This run uses the IHP SG13G2 PDK with a modified .lib file. The gates' delay, capacitance and power values were changed, so the results differ from those of the original IHP SG13G2. The other PDK files (.lef, .gds, wire RC) are unchanged.

[src/rtl/mult_arb_pkg.sv]
// Shared definitions for the multiplier-sharing arbiter: FSM state encoding and a
// constant-safe clog2 for sizing select and counter fields.
package mult_arb_pkg;

    localparam int STATE_W = 2;

    typedef enum logic [STATE_W-1:0] {
        IDLE  = 2'd0,
        ISSUE = 2'd1,
        BUSY  = 2'd2,
        RESP  = 2'd3
    } state_e;

    // Never returns 0 so a field sized from it is always at least one bit wide.
    function automatic int clog2(input int n);
        int r;
        r = 0;
        while ((1 << r) < n) r++;
        return (r < 1) ? 1 : r;
    endfunction

endpackage

[src/rtl/mult_arb_rr_pick.sv]
// Combinational round-robin picker: first set request scanning upward from last+1,
// wrapping around, so the previous winner has lowest priority.
module mult_arb_rr_pick #(
    parameter int N_REQ = 4,
    parameter int SEL_W = 2
) (
    input  logic [N_REQ-1:0] req,
    input  logic [SEL_W-1:0] last,
    output logic [N_REQ-1:0] pick,
    output logic [SEL_W-1:0] pick_idx,
    output logic             pick_vld
);

    logic [SEL_W-1:0] idx;

    always_comb begin
        pick     = '0;
        pick_idx = '0;
        pick_vld = 1'b0;
        idx      = '0;
        for (int off = 1; off <= N_REQ; off++) begin
            idx = SEL_W'((int'(last) + off) % N_REQ);
            if (!pick_vld && req[idx]) begin
                pick_vld  = 1'b1;
                pick[idx] = 1'b1;
                pick_idx  = idx;
            end
        end
    end

endmodule

[src/rtl/mult_share_arbiter_taint.sv]
// Round-robin sequencer sharing one sequential multiplier among N_REQ requesters,
// with an optional word-level taint shadow enabled by `define MULT_ARB_TAINT_EN.
module mult_share_arbiter_taint
    import mult_arb_pkg::*;
#(
    parameter int WIDTH    = 4,
    parameter int N_REQ    = 4,
    parameter int MAX_WAIT = 2*WIDTH + 6
) (
    input  logic                     clk,
    input  logic                     rst,
    input  logic [N_REQ-1:0]         req,
    input  logic [N_REQ-1:0]         req_t,
    input  logic [N_REQ*WIDTH-1:0]   req_a,
    input  logic [N_REQ*WIDTH-1:0]   req_a_t,
    input  logic [N_REQ*WIDTH-1:0]   req_b,
    input  logic [N_REQ*WIDTH-1:0]   req_b_t,
    output logic [N_REQ-1:0]         grant,
    output logic [N_REQ-1:0]         grant_t,
    output logic [N_REQ-1:0]         rsp_valid,
    output logic [N_REQ-1:0]         rsp_valid_t,
    output logic [2*WIDTH-1:0]       rsp_data,
    output logic [2*WIDTH-1:0]       rsp_data_t,
    output logic                     mul_start,
    output logic                     mul_start_t,
    output logic [WIDTH-1:0]         mul_a,
    output logic [WIDTH-1:0]         mul_a_t,
    output logic [WIDTH-1:0]         mul_b,
    output logic [WIDTH-1:0]         mul_b_t,
    input  logic                     mul_done,
    input  logic                     mul_done_t,
    input  logic [2*WIDTH-1:0]       mul_product,
    input  logic [2*WIDTH-1:0]       mul_product_t,
    output logic                     err
);

    localparam int SEL_W = clog2(N_REQ);
    localparam int CNT_W = clog2(MAX_WAIT + 1);

    state_e                      state, state_nxt;
    logic [SEL_W-1:0]            sel_q, last_q, pick_idx;
    logic [N_REQ-1:0]            pick;
    logic                        pick_vld;
    logic [WIDTH-1:0]            a_q, b_q;
    logic [2*WIDTH-1:0]          prod_q;
    logic [CNT_W-1:0]            cnt;
    logic                        take, timeout;
    logic [N_REQ-1:0][WIDTH-1:0] a_slot, b_slot;

    assign a_slot = req_a;
    assign b_slot = req_b;

    mult_arb_rr_pick #(.N_REQ(N_REQ), .SEL_W(SEL_W)) u_pick (
        .req      (req),
        .last     (last_q),
        .pick     (pick),
        .pick_idx (pick_idx),
        .pick_vld (pick_vld)
    );

    always_ff @(posedge clk or posedge rst) begin
        if (rst) state <= IDLE;
        else     state <= state_nxt;
    end

    // grant is combinational in IDLE; rst gates it so outputs drop the moment reset asserts.
    always_comb begin
        state_nxt = state;
        take      = 1'b0;
        timeout   = 1'b0;
        grant     = '0;
        mul_start = 1'b0;
        rsp_valid = '0;
        rsp_data  = '0;
        case (state)
            IDLE: begin
                if (pick_vld && !rst) begin
                    take      = 1'b1;
                    grant     = pick;
                    state_nxt = ISSUE;
                end
            end
            ISSUE: begin
                mul_start = 1'b1;
                state_nxt = BUSY;
            end
            BUSY: begin
                if (mul_done) begin
                    state_nxt = RESP;
                end else if (cnt == CNT_W'(MAX_WAIT - 1)) begin
                    timeout   = 1'b1;
                    state_nxt = RESP;
                end
            end
            RESP: begin
                rsp_valid[sel_q] = 1'b1;
                rsp_data         = prod_q;
                state_nxt        = IDLE;
            end
            default: state_nxt = IDLE;
        endcase
    end

    always_ff @(posedge clk or posedge rst) begin
        if (rst) begin
            sel_q  <= '0;
            last_q <= SEL_W'(N_REQ - 1);
            a_q    <= '0;
            b_q    <= '0;
            prod_q <= '0;
            cnt    <= '0;
            err    <= 1'b0;
        end else begin
            if (take) begin
                sel_q <= pick_idx;
                a_q   <= a_slot[pick_idx];
                b_q   <= b_slot[pick_idx];
            end
            if (state == ISSUE)     cnt <= '0;
            else if (state == BUSY) cnt <= cnt + 1'b1;
            if (state == BUSY && mul_done) prod_q <= mul_product;
            if (timeout) begin
                prod_q <= '0;
                err    <= 1'b1;
            end
            if (state == RESP) last_q <= sel_q;
        end
    end

    assign mul_a = a_q;
    assign mul_b = b_q;

`ifdef MULT_ARB_TAINT_EN
    logic                        state_t, sel_t_q, sel_t_pick;
    logic [WIDTH-1:0]            a_t_q, b_t_q;
    logic [2*WIDTH-1:0]          prod_t_q;
    logic [N_REQ-1:0][WIDTH-1:0] a_t_slot, b_t_slot;

    assign a_t_slot   = req_a_t;
    assign b_t_slot   = req_b_t;
    assign sel_t_pick = (|req_t) | state_t;

    always_ff @(posedge clk or posedge rst) begin
        if (rst) begin
            state_t  <= 1'b0;
            sel_t_q  <= 1'b0;
            a_t_q    <= '0;
            b_t_q    <= '0;
            prod_t_q <= '0;
        end else begin
            if (state == IDLE)      state_t <= |req_t;
            else if (state == BUSY) state_t <= state_t | mul_done_t;
            if (take) begin
                sel_t_q <= sel_t_pick;
                a_t_q   <= a_t_slot[pick_idx];
                b_t_q   <= b_t_slot[pick_idx];
            end
            if (state == BUSY && mul_done) prod_t_q <= mul_product_t;
            if (timeout)                   prod_t_q <= '0;
        end
    end

    assign grant_t     = (state == IDLE && !rst) ? {N_REQ{sel_t_pick}} : '0;
    assign mul_start_t = sel_t_q;
    assign mul_a_t     = a_t_q | {WIDTH{sel_t_q}};
    assign mul_b_t     = b_t_q | {WIDTH{sel_t_q}};
    assign rsp_valid_t = {N_REQ{state_t}};
    assign rsp_data_t  = prod_t_q | {(2*WIDTH){state_t}};
`else
    logic unused_taint;
    assign unused_taint = ^{req_t, req_a_t, req_b_t, mul_done_t, mul_product_t};
    assign grant_t      = '0;
    assign mul_start_t  = 1'b0;
    assign mul_a_t      = '0;
    assign mul_b_t      = '0;
    assign rsp_valid_t  = '0;
    assign rsp_data_t   = '0;
`endif

endmodule
[config.mk]
export PLATFORM = ihp-sg13g2
export DESIGN_NAME = mult_share_arbiter_taint
export DESIGN_NICKNAME = d
export VERILOG_FILES = /design/src/rtl/mult_arb_pkg.sv /design/src/rtl/mult_arb_rr_pick.sv /design/src/rtl/mult_share_arbiter_taint.sv
export SDC_FILE = /design/constraint.sdc
export NUM_CORES = 1
export LEC_CHECK = 0
export BUFFER_PORTS_ARGS = -buffer_cell sg13g2_buf_2
export CORE_ASPECT_RATIO = 1.75
export CORE_MARGIN = 35
export CORE_UTILIZATION = 39
export DETAILED_ROUTE_END_ITERATION = 10
export LIB_FILES = /design/modified/sg13g2_stdcell_typ_1p20V_25C.lib
export PLACE_DENSITY = 0.78
export RECOVER_POWER = 100
export SYNTH_ARGS = -nofsm -noshare
export SYNTH_HDL_FRONTEND = slang
export SYNTH_HIERARCHICAL = 1
export SYNTH_SLANG_ARGS = --single-unit
[constraint.sdc]
create_clock -name clk -period 1.59 [get_ports clk]
set_clock_uncertainty 0.15 [all_clocks]
set_input_delay 0.0795 -clock clk [delete_from_list [all_inputs] [get_ports clk]]
set_output_delay 0.0795 -clock clk [all_outputs]
set_load 0.05 [all_outputs]
[ihp-sg13g2_excerpts/config.mk]
# From ihp-sg13g2/config.mk (excerpt)
# A value set with ?= is a default, which the design's own settings replace.
export DONT_USE_CELLS += \
sg13g2_lgcp_1 \
sg13g2_sighold \
sg13g2_slgcp_1 \
sg13g2_dfrbp_2
export IO_PLACER_V ?= Metal2
export IO_PLACER_H ?= Metal3
export CORE_MARGIN ?= 17.5
export PLACE_DENSITY ?= 0.65
export MIN_ROUTING_LAYER    ?= Metal2
export MAX_ROUTING_LAYER    ?= Metal5
[ihp-sg13g2_excerpts/tech.lef]
# From ihp-sg13g2/lef/sg13g2_tech.lef (excerpt)
LAYER Metal2
  TYPE ROUTING ;
  DIRECTION VERTICAL ;
  PITCH 0.48 ;
  WIDTH 0.20 ;
END Metal2
LAYER Metal3
  TYPE ROUTING ;
  DIRECTION HORIZONTAL ;
  PITCH 0.42 ;
  WIDTH 0.20 ;
END Metal3
LAYER Metal4
  TYPE ROUTING ;
  DIRECTION VERTICAL ;
  PITCH 0.48 ;
  WIDTH 0.20 ;
END Metal4
LAYER Metal5
  TYPE ROUTING ;
  DIRECTION HORIZONTAL ;
  PITCH 0.42 ;
  WIDTH 0.20 ;
END Metal5
# From ihp-sg13g2/lef/sg13g2_stdcell.lef (excerpt)
SITE CoreSite
  CLASS CORE ;
  SIZE 0.48 BY 3.78 ;
END CoreSite
[ihp-sg13g2_excerpts/setRC.tcl]
# From ihp-sg13g2/setRC.tcl (excerpt)
# Resistance in kohm and capacitance in pF, per um of wire. Final timing uses extracted values instead.
set_layer_rc -layer Metal2 -resistance 2.53519E-03 -capacitance 1.69121E-04
set_layer_rc -layer Metal3 -resistance 1.54329E-03 -capacitance 1.82832E-04
set_layer_rc -layer Metal4 -resistance 6.31424E-04 -capacitance 1.66454E-04
set_layer_rc -layer Metal5 -resistance 6.84051E-04 -capacitance 8.57431E-05
set_wire_rc -signal -resistance 2.07259E-03 -capacitance 1.73072E-04
set_wire_rc -clock -resistance 2.48603E-03 -capacitance 1.44812E-04
[ihp-sg13g2_excerpts/modified/cells.lib]
/* modified .lib (not the original values) */
/* Excerpt of the modified library that the flow read. Cells: for some kinds of gate, the type with
   the most total area after synthesis of the first run. Some cells of the worst setup path after
   layout of the first run are included. Some of that path's arcs have their delay table, with only
   the index points near the path's slews and loads. Where several tables fit an arc's edges, the
   slowest sets its delay; tables that set no delay on this path are left out. Further tables are
   examples, with their first few index points only. Everything else is left out. */
/* /design/modified/sg13g2_stdcell_typ_1p20V_25C.lib (modified) */
library (sg13g2_stdcell_typ_1p20V_25C) {
  delay_model : table_lookup;
  capacitive_load_unit (1,pf);
  leakage_power_unit : "1pW";
  time_unit : "1ns";
  voltage_unit : "1V";
  nom_voltage : 1.2;
  power_lut_template (POWER_7x7ds1) {
    variable_1 : input_transition_time;
    variable_2 : total_output_net_capacitance;
  }
  lu_table_template (TIMING_DELAY_7x7ds1) {
    variable_1 : input_net_transition;
    variable_2 : total_output_net_capacitance;
  }
  power_lut_template (passive_POWER_7x1ds1) {
    variable_1 : input_transition_time;
  }
  cell (sg13g2_a21o_1) {
    area : 12.7008;
    cell_leakage_power : 163.045;
    pin (X) {
      direction : "output";
      function : "((A1*A2)+B1)";
      max_capacitance : 0.3;
    }
    pin (A1) {
      direction : "input";
      capacitance : 0.00203818;
      rise_capacitance : 0.00203248;
      fall_capacitance : 0.00204389;
    }
    pin (A2) {
      direction : "input";
      capacitance : 0.00210551;
      rise_capacitance : 0.00213854;
      fall_capacitance : 0.00207246;
    }
    pin (B1) {
      direction : "input";
      capacitance : 0.00197372;
      rise_capacitance : 0.00202197;
      fall_capacitance : 0.00192548;
    }
  }
  cell (sg13g2_a22oi_1) {
    area : 10.8486;
    pin (Y) {
      direction : "output";
      function : "!((A1*A2)+(B1*B2))";
      max_capacitance : 0.3;
      timing () {
        related_pin : "B2";
        timing_sense : negative_unate;
        timing_type : combinational;
        when : "(A1 * !A2)";
        cell_fall (TIMING_DELAY_7x7ds1) {
          index_1 ("0.0966, 0.174");
          index_2 ("0.001, 0.0234");
          values ( \
            "0.0670323, 0.190869", \
            "0.0830803, 0.23131" \
          );
        }
      }
    }
    pin (A1) {
      direction : "input";
      capacitance : 0.00232771;
      rise_capacitance : 0.00231043;
      fall_capacitance : 0.00234499;
    }
    pin (A2) {
      direction : "input";
      capacitance : 0.00232177;
      rise_capacitance : 0.0023603;
      fall_capacitance : 0.00228325;
    }
    pin (B1) {
      direction : "input";
      capacitance : 0.0022784;
      rise_capacitance : 0.00238129;
      fall_capacitance : 0.00217553;
    }
    pin (B2) {
      direction : "input";
      capacitance : 0.00226154;
      rise_capacitance : 0.00230909;
      fall_capacitance : 0.002214;
    }
  }
  cell (sg13g2_and2_1) {
    area : 9.072;
    cell_leakage_power : 130.73;
    pin (X) {
      direction : "output";
      function : "(A*B)";
      max_capacitance : 0.3;
      timing () {
        related_pin : "A";
        timing_sense : positive_unate;
        timing_type : combinational;
        cell_rise (TIMING_DELAY_7x7ds1) {
          index_1 ("0.0186, 0.0966, 0.174");
          index_2 ("0.001, 0.0234, 0.039");
          values ( \
            "0.0570158, 0.116171, 0.153755", \
            "0.084699, 0.144691, 0.18221", \
            "0.102865, 0.163568, 0.201281" \
          );
        }
      }
    }
    pin (A) {
      direction : "input";
      capacitance : 0.0022883;
      rise_capacitance : 0.00228993;
      fall_capacitance : 0.00228667;
    }
    pin (B) {
      direction : "input";
      capacitance : 0.00228251;
      rise_capacitance : 0.00233055;
      fall_capacitance : 0.00223447;
    }
  }
  cell (sg13g2_buf_1) {
    area : 7.2576;
    cell_leakage_power : 58.468;
    pin (X) {
      direction : "output";
      function : "A";
      max_capacitance : 0.3;
      internal_power () {
        related_pin : "A";
        rise_power (POWER_7x7ds1) {
          index_1 ("0.0186, 0.0966");
          index_2 ("0.001, 0.0234");
          values ( \
            "0.00622872, 0.00667562", \
            "0.00593292, 0.00629923" \
          );
        }
      }
    }
    pin (A) {
      direction : "input";
      capacitance : 0.00187861;
      rise_capacitance : 0.00190297;
      fall_capacitance : 0.00185426;
    }
  }
  cell (sg13g2_buf_4) {
    area : 14.5152;
    pin (X) {
      direction : "output";
      function : "A";
      max_capacitance : 1.2;
      timing () {
        related_pin : "A";
        timing_sense : positive_unate;
        timing_type : combinational;
        cell_rise (TIMING_DELAY_7x7ds1) {
          index_1 ("0.0966, 0.174");
          index_2 ("0.001, 0.0936");
          values ( \
            "0.0990546, 0.166632", \
            "0.125021, 0.194774" \
          );
        }
      }
    }
    pin (A) {
      direction : "input";
      capacitance : 0.00307278;
      rise_capacitance : 0.00320314;
      fall_capacitance : 0.00294244;
    }
  }
  cell (sg13g2_dfrbpq_1) {
    area : 48.9888;
    cell_leakage_power : 408.413;
    pin (Q) {
      direction : "output";
      function : "IQ";
      max_capacitance : 0.3;
      timing () {
        related_pin : "CLK";
        timing_sense : non_unate;
        timing_type : rising_edge;
        cell_rise (TIMING_DELAY_7x7ds1) {
          index_1 ("0.0186, 0.0966");
          index_2 ("0.001, 0.0234, 0.039");
          values ( \
            "0.223526, 0.316825, 0.378767", \
            "0.277253, 0.371374, 0.433482" \
          );
        }
      }
    }
    pin (CLK) {
      direction : "input";
      capacitance : 0.00282507;
      rise_capacitance : 0.00302874;
      fall_capacitance : 0.00258746;
      internal_power () {
        rise_power (passive_POWER_7x1ds1) {
          index_1 ("0.0186, 0.0966");
          values ( \
            "0.0216517, 0.0208946" \
          );
        }
      }
    }
    pin (D) {
      direction : "input";
      capacitance : 0.00144801;
      rise_capacitance : 0.00143772;
      fall_capacitance : 0.00145831;
    }
    pin (RESET_B) {
      direction : "input";
      capacitance : 0.00518839;
      rise_capacitance : 0.00519852;
      fall_capacitance : 0.00517995;
    }
    ff (IQ,IQN) {
      clear : "RESET_B'";
      clocked_on : "CLK";
      next_state : "D";
    }
  }
  cell (sg13g2_inv_1) {
    area : 5.4432;
    cell_leakage_power : 52.2927;
    pin (Y) {
      direction : "output";
      function : "!(A)";
      max_capacitance : 0.3;
      timing () {
        related_pin : "A";
        timing_sense : negative_unate;
        timing_type : combinational;
        cell_rise (TIMING_DELAY_7x7ds1) {
          index_1 ("0.0186, 0.0966");
          index_2 ("0.001, 0.0234, 0.039");
          values ( \
            "0.0289962, 0.119705, 0.180673", \
            "0.0561651, 0.179604, 0.243002" \
          );
        }
      }
    }
    pin (A) {
      direction : "input";
      capacitance : 0.0029248;
      rise_capacitance : 0.00297758;
      fall_capacitance : 0.00287202;
    }
  }
  cell (sg13g2_mux2_2) {
    area : 19.9584;
    pin (X) {
      direction : "output";
      function : "(!S*A0)+(S*A1)";
      max_capacitance : 0.6;
      timing () {
        related_pin : "A1";
        timing_sense : positive_unate;
        timing_type : combinational;
        cell_fall (TIMING_DELAY_7x7ds1) {
          index_1 ("0.0186, 0.0966");
          index_2 ("0.001, 0.0468");
          values ( \
            "0.100703, 0.176825", \
            "0.129258, 0.205679" \
          );
        }
      }
    }
    pin (A0) {
      direction : "input";
      capacitance : 0.00260576;
      rise_capacitance : 0.00264286;
      fall_capacitance : 0.00256864;
    }
    pin (A1) {
      direction : "input";
      capacitance : 0.00270275;
      rise_capacitance : 0.00273999;
      fall_capacitance : 0.00266552;
    }
    pin (S) {
      direction : "input";
      capacitance : 0.00473965;
      rise_capacitance : 0.00478328;
      fall_capacitance : 0.004696;
    }
  }
  cell (sg13g2_mux4_1) {
    area : 38.1024;
    cell_leakage_power : 223.188;
    pin (X) {
      direction : "output";
      function : "(A0*(!S0*!S1))+(A1*(S0*!S1))+(A2*(!S0*S1))+(A3*(S0*S1))";
      max_capacitance : 0.3;
      internal_power () {
        related_pin : "S1";
        rise_power (POWER_7x7ds1) {
          index_1 ("0.0186, 0.0966, 0.174");
          index_2 ("0.001, 0.0234");
          values ( \
            "0.0133113, 0.0138468", \
            "0.0138365, 0.0144852", \
            "0.0143233, 0.0148139" \
          );
        }
      }
    }
    pin (A0) {
      direction : "input";
      capacitance : 0.00261546;
      rise_capacitance : 0.00265633;
      fall_capacitance : 0.00257458;
    }
    pin (A1) {
      direction : "input";
      capacitance : 0.00259416;
      rise_capacitance : 0.00263252;
      fall_capacitance : 0.0025558;
    }
    pin (A2) {
      direction : "input";
      capacitance : 0.00261419;
      rise_capacitance : 0.00265343;
      fall_capacitance : 0.00257494;
    }
    pin (A3) {
      direction : "input";
      capacitance : 0.00267224;
      rise_capacitance : 0.00271039;
      fall_capacitance : 0.00263409;
    }
    pin (S0) {
      direction : "input";
      capacitance : 0.00775385;
      rise_capacitance : 0.00924082;
      fall_capacitance : 0.00626689;
    }
    pin (S1) {
      direction : "input";
      capacitance : 0.00471697;
      rise_capacitance : 0.0047689;
      fall_capacitance : 0.00466503;
    }
  }
  cell (sg13g2_nand2_1) {
    area : 7.2576;
    cell_leakage_power : 65.8089;
    pin (Y) {
      direction : "output";
      function : "!(A*B)";
      max_capacitance : 0.3;
      timing () {
        related_pin : "A";
        timing_sense : negative_unate;
        timing_type : combinational;
        cell_rise (TIMING_DELAY_7x7ds1) {
          index_1 ("0.0186, 0.0966, 0.174");
          index_2 ("0.001, 0.0234, 0.039");
          values ( \
            "0.0322596, 0.123342, 0.184736", \
            "0.062062, 0.183908, 0.247493", \
            "0.0769346, 0.231897, 0.303076" \
          );
        }
      }
    }
    pin (A) {
      direction : "input";
      capacitance : 0.00227988;
      rise_capacitance : 0.00231284;
      fall_capacitance : 0.00224693;
    }
    pin (B) {
      direction : "input";
      capacitance : 0.00235271;
      rise_capacitance : 0.00244586;
      fall_capacitance : 0.00225956;
    }
  }
  cell (sg13g2_nor2_1) {
    area : 7.2576;
    cell_leakage_power : 58.0465;
    pin (Y) {
      direction : "output";
      function : "!(A+B)";
      max_capacitance : 0.3;
      timing () {
        related_pin : "A";
        timing_sense : negative_unate;
        timing_type : combinational;
        cell_rise (TIMING_DELAY_7x7ds1) {
          index_1 ("0.0186, 0.0966, 0.174");
          index_2 ("0.001, 0.0234");
          values ( \
            "0.04027, 0.166", \
            "0.0629862, 0.195878", \
            "0.0753293, 0.221948" \
          );
        }
      }
    }
    pin (A) {
      direction : "input";
      capacitance : 0.00307109;
      rise_capacitance : 0.0030423;
      fall_capacitance : 0.00309987;
    }
    pin (B) {
      direction : "input";
      capacitance : 0.00294825;
      rise_capacitance : 0.0030227;
      fall_capacitance : 0.00287379;
    }
  }
  cell (sg13g2_o21ai_1) {
    area : 9.072;
    cell_leakage_power : 120.308;
    pin (Y) {
      direction : "output";
      function : "!((A1+A2)*B1)";
      max_capacitance : 0.3;
      timing () {
        related_pin : "B1";
        timing_sense : negative_unate;
        timing_type : combinational;
        when : "(!A1 * A2)";
        cell_rise (TIMING_DELAY_7x7ds1) {
          index_1 ("0.0186, 0.0966");
          index_2 ("0.001, 0.0234");
          values ( \
            "0.0225417, 0.0893222", \
            "0.0429931, 0.12664" \
          );
        }
      }
    }
    pin (A1) {
      direction : "input";
      capacitance : 0.00296696;
      rise_capacitance : 0.00304848;
      fall_capacitance : 0.00288545;
    }
    pin (A2) {
      direction : "input";
      capacitance : 0.00293973;
      rise_capacitance : 0.00310424;
      fall_capacitance : 0.00277522;
    }
    pin (B1) {
      direction : "input";
      capacitance : 0.00282447;
      rise_capacitance : 0.00290367;
      fall_capacitance : 0.00274528;
    }
  }
  cell (sg13g2_or2_1) {
    area : 9.072;
    cell_leakage_power : 86.1713;
    pin (X) {
      direction : "output";
      function : "(A+B)";
      max_capacitance : 0.3;
      timing () {
        related_pin : "A";
        timing_sense : positive_unate;
        timing_type : combinational;
        cell_rise (TIMING_DELAY_7x7ds1) {
          index_1 ("0.0186, 0.0966, 0.174");
          index_2 ("0.001, 0.0234, 0.039");
          values ( \
            "0.064258, 0.139469, 0.188982", \
            "0.106625, 0.182432, 0.232006", \
            "0.133947, 0.210745, 0.260272" \
          );
        }
      }
    }
    pin (A) {
      direction : "input";
      capacitance : 0.00207375;
      rise_capacitance : 0.00206581;
      fall_capacitance : 0.00208168;
    }
    pin (B) {
      direction : "input";
      capacitance : 0.00192958;
      rise_capacitance : 0.00197313;
      fall_capacitance : 0.00188603;
    }
  }
  cell (sg13g2_tielo) {
    area : 7.2576;
    cell_leakage_power : 36.4442;
    pin (L_LO) {
      direction : "output";
      function : "0";
    }
  }
  cell (sg13g2_xnor2_1) {
    area : 14.5152;
    cell_leakage_power : 212.296;
    pin (Y) {
      direction : "output";
      function : "!(A^B)";
      max_capacitance : 0.3;
      timing () {
        related_pin : "A";
        timing_sense : non_unate;
        timing_type : combinational;
        cell_rise (TIMING_DELAY_7x7ds1) {
          index_1 ("0.0186, 0.0966");
          index_2 ("0.001, 0.0234");
          values ( \
            "0.0761545, 0.260981", \
            "0.114713, 0.306016" \
          );
        }
      }
    }
    pin (A) {
      direction : "input";
      capacitance : 0.00579044;
      rise_capacitance : 0.00582463;
      fall_capacitance : 0.00575626;
    }
    pin (B) {
      direction : "input";
      capacitance : 0.00524096;
      rise_capacitance : 0.0052629;
      fall_capacitance : 0.00521902;
    }
  }
}
(results with the modified .lib)
Yosys cells after proc, flatten, opt, wreduce, memory -nomap -nowiden
Cells that the tools add are included.
Storage, ports and cells
  bits in registers: 27
  logic and storage cells: 103
Cells by class
  $add $sub $neg: 5
  magnitude comparators: 11
  equality and inequality tests: 6
  muxes and demuxes: 52
  bitwise logic cells: 3
  reductions and logical operators: 18
Operator list (number)
  4-bit 2-to-1 mux: 11
  8-bit 2-to-1 mux: 3
  1-bit 2-to-1 mux: 19
  2-bit by 3-bit < comparator with 1-bit output, second input constant: 6
  4-bit binary-select mux with 2-bit select: 2
  2-bit 2-to-1 mux: 7
  4-bit OR: 3
  1-bit demux with 2-bit select: 5
  2-bit by 1-bit greater-or-equal comparator with 1-bit output, second input constant: 5
  1-bit logical AND: 10
  1-bit binary-select mux with 2-bit select: 4
  2-bit case mux with 4 select lines: 1
  2-bit by 1-bit adder with 2-bit output, second input constant: 2
  2-bit adder, second input constant: 2
  4-bit by 1-bit adder with 4-bit output, second input constant: 1
  2-bit == test, second input constant: 2
  4-bit == test, second input constant: 1
  1-bit zero test: 4
  2-bit nonzero test: 2
  3-bit inequality test, second input constant: 1
  2-bit by 1-bit == test with 1-bit output, second input constant: 1
  2-bit zero test: 1
  2-bit inequality test, second input constant: 1
  2-bit AND reduction: 1

Longest topological paths before layout
Gate-level depths: netlist of the first run.
  word-level depth: 16
  gate-level depth with buffers: 8

Modules after synthesis
The synthesis of the first run kept the hierarchy.
Modules (own cells, without submodules)
  mult_share_arbiter_taint: instances 1, cells an instance 156, area an instance 2834.1 um^2
  mult_arb_rr_pick: instances 1, cells an instance 37, area an instance 361.0 um^2

Worst setup path after synthesis of the first run
Ideal clock, no wire load.
  kind: register to register
  from: register last_q[1]
  to: register a_q[2] (netlist: mul_a[2])
  data arrival time: 1.233 ns
  path slack: 0.031 ns
  stages on the path, launching flop included: 9
  period minus slack after synthesis: 1.559 ns
  cell sequence: dfrbpq_1 inv_1 buf_16 mux2_1 a22oi_1 o21ai_1 buf_1 mux4_1 mux2_2
On the way
  elaborated cells on any way between the ends: 31
RTL lines
  from (decl): RTL line mult_share_arbiter_taint.sv:41  | logic [SEL_W-1:0] sel_q, last_q, pick_idx;
  from (signal assigned): RTL line mult_share_arbiter_taint.sv:107  | last_q <= SEL_W'(N_REQ - 1);
  from (signal assigned): RTL line mult_share_arbiter_taint.sv:126  | if (state == RESP) last_q <= sel_q;
  2-bit by 1-bit adder with 2-bit output: RTL line mult_arb_rr_pick.sv:22  | idx = SEL_W'((int'(last) + off) % N_REQ);
  1-bit binary-select mux with 2-bit select: RTL line mult_arb_rr_pick.sv:23  | if (!pick_vld && req[idx]) begin
  1-bit 2-to-1 mux (implied by the code): RTL line mult_arb_rr_pick.sv:23
  1-bit 2-to-1 mux: RTL line mult_arb_rr_pick.sv:23
  1-bit zero test: RTL line mult_arb_rr_pick.sv:23
  1-bit logical AND: RTL line mult_arb_rr_pick.sv:23
  1-bit 2-to-1 mux: RTL line mult_arb_rr_pick.sv:23
  1-bit zero test: RTL line mult_arb_rr_pick.sv:23
  1-bit logical AND: RTL line mult_arb_rr_pick.sv:23
  1-bit 2-to-1 mux: RTL line mult_arb_rr_pick.sv:23
  1-bit zero test: RTL line mult_arb_rr_pick.sv:23
  1-bit logical AND: RTL line mult_arb_rr_pick.sv:23
  2-bit 2-to-1 mux *: RTL line mult_arb_rr_pick.sv:23
  net pick_idx[0]: RTL line mult_share_arbiter_taint.sv:41
  4-bit binary-select mux with 2-bit select *: RTL line mult_share_arbiter_taint.sv:116  | a_q <= a_slot[pick_idx];
  4-bit 2-to-1 mux (implied by the code) *: RTL line mult_share_arbiter_taint.sv:116
  to (signal assigned): RTL line mult_share_arbiter_taint.sv:116
  to (decl): RTL line mult_share_arbiter_taint.sv:44  | logic [WIDTH-1:0] a_q, b_q;
Mark *: on every way through the listed nets, which the timed path passes. The rest lies on a longest branch. The select of a mux whose other input is x is not followed.
A chain may end at the register's enable or synchronous reset.

Worst setup path after layout of the first run
  from: register last_q[0]
  to: register a_q[2] (netlist: mul_a[2])
Same word-level chain as after synthesis.

Use of the excerpt's cells after synthesis of the first run
Cells by type
  dfrbpq_1: number 27, total area 1322.7 um^2
  mux4_1: number 8, total area 304.8 um^2
  buf_1: number 31, total area 225.0 um^2
  and2_1: number 24, total area 217.7 um^2
  a21o_1: number 11, total area 139.7 um^2
  o21ai_1: number 15, total area 136.1 um^2
  mux2_2: number 4, total area 79.8 um^2
  nand2_1: number 11, total area 79.8 um^2
  nor2_1: number 9, total area 65.3 um^2
  inv_1: number 11, total area 59.9 um^2
  xnor2_1: number 1, total area 14.5 um^2
  a22oi_1: number 1, total area 10.8 um^2
  or2_1: number 1, total area 9.1 um^2
  tielo: number 1, total area 7.3 um^2
  types not in the excerpt (13): number 38, total area 522.5 um^2
  all cells: number 193, total area 3195.1 um^2

Worst setup path after layout of the first run, arc by arc
With extracted wires. A load is pins plus wire; the timer also models wire resistance, so a delay can differ from the table's value at that load.
Launch
  kind: register to register
  clock arrival at the launching flip-flop: 0.1649 ns
Arc by arc
  dfrbpq_1: arc CLK -> Q, edges rise -> rise, wire delay to the input 0.0000 ns, input transition 0.0418 ns, fanout 2, load capacitance 0.0100 pF, arc delay 0.2768 ns, arrival at the output 0.4418 ns
  inv_1: arc A -> Y, edges rise -> fall, wire delay to the input 0.0001 ns, input transition 0.0714 ns, fanout 4, load capacitance 0.0144 pF, arc delay 0.1057 ns, arrival at the output 0.5476 ns
  inv_1: arc A -> Y, edges fall -> rise, wire delay to the input 0.0001 ns, input transition 0.0845 ns, fanout 4, load capacitance 0.0156 pF, arc delay 0.1289 ns, arrival at the output 0.6767 ns
  a22oi_1: arc B2 -> Y, edges rise -> fall, wire delay to the input 0.0001 ns, input transition 0.1138 ns, fanout 1, load capacitance 0.0035 pF, arc delay 0.0848 ns, arrival at the output 0.7615 ns
  o21ai_1: arc B1 -> Y, edges fall -> rise, wire delay to the input 0.0000 ns, input transition 0.0718 ns, fanout 2, load capacitance 0.0094 pF, arc delay 0.0658 ns, arrival at the output 0.8273 ns
  buf_4: arc A -> X, edges rise -> rise, wire delay to the input 0.0001 ns, input transition 0.1092 ns, fanout 8, load capacitance 0.0931 pF, arc delay 0.1693 ns, arrival at the output 0.9967 ns
  mux4_1: arc S0 -> X, edges rise -> fall, wire delay to the input 0.0012 ns, input transition 0.0934 ns, fanout 1, load capacitance 0.0079 pF, arc delay 0.2215 ns, arrival at the output 1.2194 ns
  mux2_2: arc A1 -> X, edges fall -> fall, wire delay to the input 0.0001 ns, input transition 0.0444 ns, fanout 1, load capacitance 0.0020 pF, arc delay 0.1118 ns, arrival at the output 1.3313 ns
At the end point
  data arrival time: 1.3313 ns
  data required time: 1.4444 ns
  path slack: 0.1130 ns

(results with the modified .lib)
==> impl_metrics.toml, run 1 <==
[detailed_routing]
detail_route.wl_per_cell_microns = 31.0
wl_metal2_microns = 4470
detailed_router_s_first_iteration_violation_count = 83
detailroute.wirelength.metal3_microns = 4300
drt_drc_violations_left = 0
detailroute.wirelength.metal4_microns = 58
detailed_router_iteration_count_before_antenna_repair = 4
wl_microns = 8830
antenna_left = 0
total_vias_in_the_final_route = 1468
viasPerCell = 5.15

[synth]
ys_ff_latch = 27
post_synth_instance_area_sq_um = 3200
synth-main-ff-cell = "dfrbpq_1"
synthTopCellsByCount = "buf_1, dfrbpq_1, and2_1"
ys_types = 27
synthesis.area_per_instance_sq_um = 16.6
syn_inst = 193
yosysMostFrequentCell = "buf_1"
post-synth-top-area-cell = "dfrbpq_1"
synth.yosys.warnings = 4
yosys-top-cells-area = "dfrbpq_1, mux4_1, buf_1"
synth_top_area_share = 0.414
yosysSeqAreaShare = 0.414

[grt]
globalRouteTotalUtil = 0.0455
grt_start_max_net_pins = 9
grt_overflow_total = 0
vias_in_the_first_global_route = 1594
grt_pass1_wl_microns = 12500
grt_antenna_before_repair = 0

[placed_design]
dp.final_hpwl_microns = 7720
number_of_buffers_added_on_ports = 72
gpl.final_weighted_congestion = 0.611
place_worst_setup_slack_ns = 0.0780
placed_area_sq_um = 3800

[clocking]
cts_max_level = 2
clk_latency_ns = 0.16
ctsLongestPathBuffers = 2
tritoncts_buffer_count = 5
clk_root_buffer_cell = "buf_4"
tritoncts = "done"
cts.sinks = 27
register_clock_pin_slew_on_the_reported_worst_setup_and_hold_paths_ns = 0.04

[finish]
area_growth_syn_to_layout_pct = 24.8
multiInputGateArea_sq_um = 1460
seqCellArea_sq_um = 1320
antenna_cells_inserted = 0
layout.nets = 378
drive_above_1_share = 0.232
fillerInstances = 464
post-route-cell-area_sq_um = 3990

[pwr]
power-per-cell-area_nw_per_um2 = 1190
pnr_total_power_mw = 4.75
irDropWorstVdd_uv = 8620
leakagePower_nw = 163

[worst_setup_path]
cp-start-kind = "flip-flop"
crit_path_top_delay_cell = "dfrbpq_1"
critical_path.max_stage_delay_ns = 0.28
timing.critical_path.required_ns = 1.44
crit_chain = "inv_1 > inv_1 > a22oi_1 > o21ai_1 > buf_4 > mux4_1 > mux2_2"
critical_path.endpoint_type = "flip-flop"
crit_fanout = 8
crit_top_cell = "inv_1"
cp_data_arrival_time_ns = 1.33
path_class = "flip-flop to flip-flop"

[floorplan]
ioPinCount = 143
die_w_microns = 138
well_tap_count = 0
die_height_microns = 190
fp-row-count = 30
floorplan.core_area_sq_um = 7730
dieArea_sq_um = 26300
initial_core_util = 0.413

[sta]
slew_viol_final = 0
post_layout_minimum_cycle_time_ns = 1.48
timing_worst_slew_pin_value_ns = 0.265
final.setup.tns_ns = 0
rsz0062_at_grt = "false"
number_of_max_fanout_violations_in_the_final_report = 0
relSlewSlack = 0.894
timing.final.setup_violations = 0
fmax_mhz = 677
post_route_fraction_of_the_period_consumed_by_the_critical_path = 0.929
hold_violation_count_in_the_final_report = 0
setup_slack_ns = 0.113
hold_slack_ns = 0.0109

[min_path]
timing.hold.worst.class = "primary input to flip-flop"

[run_status]
run_status = "completed"

[job]
cap_viol_max_count = 0
## area by class of cell
cell class | count | area share
clock buffers | 5 | 0.0182
flip-flops and latches | 27 | 0.332
repair buffers | 96 | 0.220
inverters | 12 | 0.0168
tie cells | 25 | 0.0455
clock inverters | 1 | 0.00137
multi-input cells | 119 | 0.366
## where the power goes
group	total, mW	internal [mW]	switching, mW
Sequential	2.75	2.64	0.114
Clock	0.264	0.130	0.134
Combinational	1.74	0.957	0.779
## worst paths after layout
path	slack (ns)	start	depth (start not counted)	end
max	0.11	last_q[0]	7	mul_a[2]
min	0.01	mul_done	3	err
max reg2reg	0.11	last_q[0]	7	mul_a[2]
min reg2reg	0.23	err	1	err
max in group asynchronous	0.80	rst	3	mul_b[2]
min in group asynchronous	0.22	rst	2	state[0]
## worst max-delay path, delay by kind of cell, from the launching register on
| kind | cells | cell delay [ns] |
|---|---|---|
| compound gates | 2 | 0.15 |
| buf+inv | 3 | 0.41 |
| flops | 1 | 0.28 |
| mux | 2 | 0.33 |
## sequential cells by signal, indices dropped and copies added, names as in the netlist
register and cells:
err 1, prod_q 8, mul_a 4, sel_q 2, mul_b 4, last_q 2
state 2, cnt 4
## metrics by stage
| stage | util | std cells |
|---|---|---|
| CTS | 0.519 | 285 |
| detailed placement | 0.492 | 271 |
| global route | 0.516 | 285 |
| global placement | 0.492 | 271 |
| finish | 0.516 | 285 |
| floorplan | - | 217 |
## routing by layer
metal   up-vias  GRT usage  share of wire
Metal5        -          0              0
Metal4        0          0         0.0066
Metal3       21     0.0780           0.49
Metal2      629      0.106           0.51
Metal1      818          -              -
## what timing repair did
action,CTS,global route
hold buffers,8,0
setup buffers,0,0
endpoints found under the hold margin,8,0
setup endpoints to repair,0,8
resized for setup,0,3
## layout by cell type (no fill, tap or decap), drive strengths merged, types with 4 or more instances in the layout
| cell | n |
|---|---|
| buf | 93 |
| dfrbpq | 27 |
| tielo | 25 |
| and2 | 24 |
| o21ai | 15 |
| inv | 13 |
| nand2 | 12 |
| a21o | 11 |
| mux2 | 11 |
| nor2 | 9 |
| mux4 | 8 |
| dlygate4sd3 | 8 |
| a21oi | 7 |
| nor2b | 6 |
| nand2b | 4 |
| nor3 | 4 |
## logic make-up after synthesis
family	count (synthesis)	synth area share
AOI/OAI and AO/OA	36	0.119
xor gates and xnor gates	1	0.00454
buffers and inverters	46	0.127
DFF	27	0.414
muxes	19	0.160
other	1	0.00227
and+or+nand+nor	63	0.173
Note: power is estimated with default switching activity, not from simulation.
==> inputs of run 2 (changes only) <==
--- a/config.mk
+++ b/config.mk
@@ -6,12 +6,14 @@
 export NUM_CORES = 1
 export LEC_CHECK = 0
 export BUFFER_PORTS_ARGS = -buffer_cell sg13g2_buf_2
+export CELL_PAD_IN_SITES_DETAIL_PLACEMENT = 1
+export CELL_PAD_IN_SITES_GLOBAL_PLACEMENT = 2
 export CORE_ASPECT_RATIO = 1.75
 export CORE_MARGIN = 35
-export CORE_UTILIZATION = 39
+export CORE_UTILIZATION = 22
 export DETAILED_ROUTE_END_ITERATION = 10
 export LIB_FILES = /design/modified/sg13g2_stdcell_typ_1p20V_25C.lib
-export PLACE_DENSITY = 0.78
+export PLACE_DENSITY_LB_ADDON = 0.1
 export RECOVER_POWER = 100
 export SYNTH_ARGS = -nofsm -noshare
 export SYNTH_HDL_FRONTEND = slang
(results with the modified .lib)
==> run 2 against run 1 <==
  * Final cell count shrank 0.70%
  * Sequential share of layout area grew 0.40 points
  * Combinational power is essentially flat
  * First-iteration DRC count shrank 54%
  * Count of clock-buffer cells in the layout is the same
  * Non-clock buffer count shrank 2
  * Design area shrank 1.2%
  * Critical path depth is the same
  * Sequential power is essentially flat
  * Critical path type unchanged
  * Highest routed layer is now Metal3
==> impl_metrics.toml, run 2 (same netlist as run 1, synthesis figures left out) <==
[placed_design]
dp.final_hpwl_microns = 8690
placed_cells_incl_taps = 275
place_worst_setup_slack_ns = 0.0360
placed_area_sq_um = 3840
number_of_buffers_added_on_ports = 72
gpl.final_weighted_congestion = 0.551

[pwr]
irDropWorstVdd_uv = 7550
leakagePower_nw = 395
power-per-cell-area_nw_per_um2 = 1260

[sta]
timing.final.setup_violations = 0
relSlewSlack = 0.889
fmax_mhz = 670
slew_viol_final = 0
timing_worst_slew_pin_value_ns = 0.279
final.setup.tns_ns = 0
number_of_max_fanout_violations_in_the_final_report = 0
hold_violation_count_in_the_final_report = 0
post_layout_minimum_cycle_time_ns = 1.49
setup_slack_ns = 0.0971
rsz0062_at_grt = "false"
post_route_fraction_of_the_period_consumed_by_the_critical_path = 0.939

[min_path]
min_delay_path_depth = 3
hold_start = "mul_product[4]"
timing.hold.worst.class = "primary input to flip-flop"
min_to = "prod_q[4]"

[worst_setup_path]
cp_data_arrival_time_ns = 1.30
timing.critical_path.required_ns = 1.40
critical_path.endpoint_type = "flip-flop"
path_class = "flip-flop to flip-flop"
r2r-end = "mul_b[1]"
worst_case_reg_to_reg_path_depth = 7
cp-start-kind = "flip-flop"
timing.rr.start = "last_q[1]"
crit_fanout = 4
setup.reg_to_reg.worst_slack_ns = 0.1

[finish]
post-route-cell-area_sq_um = 3940
finish.cell_count_without_fillers = 283
antenna_cells_inserted = 0
layout.nets = 376
finish.utilization = 0.280
area_growth_syn_to_layout_pct = 23.3
drive_above_1_share = 0.233
regMostFlops = "prod_q"
final_common_cell = "buf_2"
mostFrequentLayoutCells = "buf_2, buf_1, dfrbpq_1"
largest_register_ffs = 8

[grt]
grt_antenna_before_repair = 0
grt_pass1_wl_microns = 14000
globalRouteTotalUtil = 0.0364
vias_in_the_first_global_route = 1805
grt_overflow_total = 0
grt_start_max_net_pins = 9

[floorplan]
well_tap_count = 0
initial_core_util = 0.227
ioPinCount = 143
die_w_microns = 161
floorplan.core_area_sq_um = 14100
fp-row-count = 41
dieArea_sq_um = 37000
die_height_microns = 229

[detailed_routing]
detail_route.wl_per_cell_microns = 35.1
total_vias_in_the_final_route = 1484
detailed_router_iteration_count_before_antenna_repair = 4
antenna_left = 0
viasPerCell = 5.24
detailed_router_s_first_iteration_violation_count = 38
wl_microns = 9940
drt_drc_violations_left = 0

[clocking]
clk_root_buffer_cell = "buf_8"
register_clock_pin_slew_on_the_reported_worst_setup_and_hold_paths_ns = 0.03
ctsLongestPathBuffers = 2
cts_max_level = 2
tritoncts = "done"
tritoncts_buffer_count = 5
cts.sinks = 27
clk_latency_ns = 0.12

[job]
cap_viol_max_count = 0

[run_status]
run_status = "completed"
run 2: critical path: stages, from the launching register on:
cell      delay, ns
dfrbpq_1       0.26
inv_1          0.11
nand2_1        0.07
a21oi_1        0.08
o21ai_1        0.16
buf_2          0.17
mux4_1         0.22
mux2_1         0.10
run 2: timing repair:
item,in CTS,in global routing
resized for setup,0,2
setup buffers,0,2
hold buffers,0,0
hold endpoints to repair,0,0
endpoints found under the setup margin,0,8
run 2: per-stage QoR:
step / hold slack [ns] / power [mW]
2_1_floorplan: 0.102 / 4.29
3_3_place_gp: 0.161 / 4.59
3_5_place_dp: 0.166 / 4.60
4_1_cts: 0.0258 / 5.02
5_1_grt: 0.0315 / 5.15
6_report: 0.0328 / 4.95
run 2: power by group:
part / switching (mW) / internal (mW)
sequential: 0.108 / 2.65
combinational: 0.819 / 0.955
clock: 0.161 / 0.256
run 2: layout make-up:
| cell class | instances | area, sq um |
|---|---|---|
| Sequential cell | 27 | 1320 |
| Fill cell | 1074 | 10100 |
| Tie cell | 25 | 181 |
| Multi-Input combinational cell | 119 | 1460 |
| Inverter | 12 | 67.1 |
| Timing Repair Buffer | 94 | 786 |
| Clock inverter | 1 | 5.44 |
| Clock buffer | 5 | 118 |
run 2: worst max-delay path by stage:
stage / slack [ns] / to / depth (start not counted) / startpoint
floorplan: 0.03 / mul_a[2] / 8 / last_q[1]
global placement: 0.03 / mul_b[3] / 7 / last_q[1]
detailed placement: 0.04 / mul_b[3] / 7 / last_q[1]
CTS: 0.03 / mul_a[3] / 7 / last_q[1]
global route: 0.002 / mul_b[1] / 7 / last_q[1]
finish: 0.1 / mul_b[1] / 7 / last_q[1]
run 2: layer usage:
metal / track usage / routed length (microns)
Metal5: 0 / 0
Metal4: 0 / 0
Metal3: 0.0648 / 4990
Metal2: 0.0823 / 4940
==> inputs of run 3 (changes only) <==
--- a/config.mk
+++ b/config.mk
@@ -12,8 +12,9 @@
 export CORE_MARGIN = 35
 export CORE_UTILIZATION = 22
 export DETAILED_ROUTE_END_ITERATION = 10
+export GPL_TIMING_DRIVEN = 0
 export LIB_FILES = /design/modified/sg13g2_stdcell_typ_1p20V_25C.lib
-export PLACE_DENSITY_LB_ADDON = 0.1
+export PLACE_DENSITY = 0.75
 export RECOVER_POWER = 100
 export SYNTH_ARGS = -nofsm -noshare
 export SYNTH_HDL_FRONTEND = slang
(results with the modified .lib)
==> run 3 against run 2 <==
  * Hold slack about the same
  * Sequential share of layout area decreased by 2.7 points
  * Utilization increased by 2.5 points
  * Final cell count increased by 11%
  * First-iteration DRC count increased by 55%
  * Setup slack got worse by 0.0024 ns
  * Die area unchanged
  * Fmax decreased by 0.16%
==> impl_metrics.toml, run 3 (same netlist as run 1, synthesis figures left out) <==
[clocking]
tritoncts = "done"
clk_latency_ns = 0.12
cts_max_level = 2
cts.sinks = 27
clk_root_buffer_cell = "buf_8"
register_clock_pin_slew_on_the_reported_worst_setup_and_hold_paths_ns = 0.03
tritoncts_buffer_count = 5
ctsLongestPathBuffers = 2
post_cts_hold_buffers = 0

[worst_setup_path]
r2r-end = "mul_b[3]"
path_class = "flip-flop to flip-flop"
crit_fanout = 8
worst_case_reg_to_reg_path_depth = 8
cp-start-kind = "flip-flop"
setup.reg_to_reg.worst_slack_ns = 0.09
timing.rr.start = "last_q[0]"
setup.worst_path.start = "last_q[0]"
cp_data_arrival_time_ns = 1.30
critical_path.endpoint_type = "flip-flop"
timing.critical_path.required_ns = 1.40

[detailed_routing]
detailed_router_s_first_iteration_violation_count = 59
viasPerCell = 5.01
detail_route.wl_per_cell_microns = 34.0
wl_metal2_microns = 4830
antenna_left = 0
detailroute.wirelength.metal3_microns = 5810
wl_microns = 10700
total_vias_in_the_final_route = 1569
detailroute.wirelength.metal4_microns = 20
detailed_router_iteration_count_before_antenna_repair = 4
drt_drc_violations_left = 0

[finish]
final_common_cell = "buf_2"
area_growth_syn_to_layout_pct = 34.3
layout.nets = 406
antenna_cells_inserted = 0
drive_above_1_share = 0.262
fillerInstances = 1065
regMostFlops = "prod_q"
post-route-cell-area_sq_um = 4290
mostFrequentLayoutCells = "buf_2, buf_1, dfrbpq_1"
largest_register_ffs = 8

[min_path]
min_to = "prod_q[0]"
timing.hold.worst.class = "primary input to flip-flop"
min_delay_path_depth = 3
hold_start = "mul_product[0]"

[floorplan]
die_height_microns = 229
die_w_microns = 161
dieArea_sq_um = 37000
initial_core_util = 0.227
fp-row-count = 41
well_tap_count = 0
floorplan.core_area_sq_um = 14100
ioPinCount = 143

[placed_design]
number_of_buffers_added_on_ports = 72
placed_area_sq_um = 4120
gpl.final_weighted_congestion = 0.586
dp.final_hpwl_microns = 9260

[pwr]
power-per-cell-area_nw_per_um2 = 1200
pnr_total_power_mw = 5.16
leakagePower_nw = 383
irDropWorstVdd_uv = 7940

[grt]
grt_antenna_before_repair = 0
vias_in_the_first_global_route = 1831
grt_pass1_wl_microns = 14900
grt_start_max_net_pins = 9
globalRouteTotalUtil = 0.0389
grt_overflow_total = 0

[run_status]
run_status = "completed"

[sta]
fmax_mhz = 669
post_route_fraction_of_the_period_consumed_by_the_critical_path = 0.940
rsz0062_at_grt = "false"
hold_slack_ns = 0.0330
timing_worst_slew_pin_value_ns = 0.219
relSlewSlack = 0.913
post_layout_minimum_cycle_time_ns = 1.50
number_of_max_fanout_violations_in_the_final_report = 0
timing.final.setup_violations = 0
hold_violation_count_in_the_final_report = 0
slew_viol_final = 0

[job]
cap_viol_max_count = 0
==> run 3: changes by cell type in the layout (fill, tap and decap cells not counted), sizes merged <==
cell / before / now
buf: 99 / 129
==> run 3: cell type report <==
| class | instances | area, sq um | share of cell area |
|---|---|---|---|
| sequential | 27 | 1320 | 0.309 |
| inverter | 12 | 76.2 | 0.0178 |
| timing repair buffer | 90 | 786 | 0.183 |
| clock inverter | 1 | 5.44 | 0.00127 |
| clock buffer | 5 | 118 | 0.0275 |
| multi-input combinational | 119 | 1460 | 0.340 |
| buffer | 34 | 341 | 0.0795 |
| tie | 25 | 181 | 0.0423 |
==> run 3: layer usage <==
metal | up-vias | track usage | share of wire
Metal1 | 875 | - | -
Metal2 | 684 | 0.0807 | 0.45
Metal3 | 10 | 0.0749 | 0.55
Metal4 | 0 | 0 | 0.0019
Metal5 | - | 0 | 0
==> run 3: worst max-delay path by stage <==
stage | to | slack (ns) | cells after the start
floorplan | mul_a[2] | 0.03 | 8
global placement | mul_b[3] | -0.12 | 8
detailed placement | mul_a[2] | -0.37 | 10
CTS | mul_b[3] | 0.009 | 10
global route | mul_a[2] | 0.01 | 8
finish | mul_b[3] | 0.09 | 8
==> run 3: timing repair <==
action	4_1_cts	5_1_grt
endpoints found under the setup margin	13	16
setup buffers	3	2
hold endpoints to repair	0	0
gates resized for setup	7	7
pin swaps	1	0
==> run 3: worst max-delay path: stages, from the launching register on <==
cell,delay (ns)
dfrbpq_1,0.28
inv_2,0.12
o21ai_1,0.05
o21ai_1,0.05
a221oi_1,0.17
buf_1,0.12
buf_2,0.14
mux4_1,0.14
mux2_2,0.11
==> run 3: where the power goes <==
group          internal [mW]  switching [mW]
sequential              2.65           0.125
combinational           1.11           0.850
clock                  0.256           0.161
==> run 3: metrics by stage <==
step	utilization	setup TNS [ns]	setup slack (ns)	instances
after floorplan	-	0	0.0306	217
after global placement	0.286	-3.74	-0.121	289
after detailed placement	0.293	-3.05	-0.365	302
after CTS	0.305	0	0.00932	311
after global routing	0.305	0	0.0112	313
final	0.305	0	0.0946	313
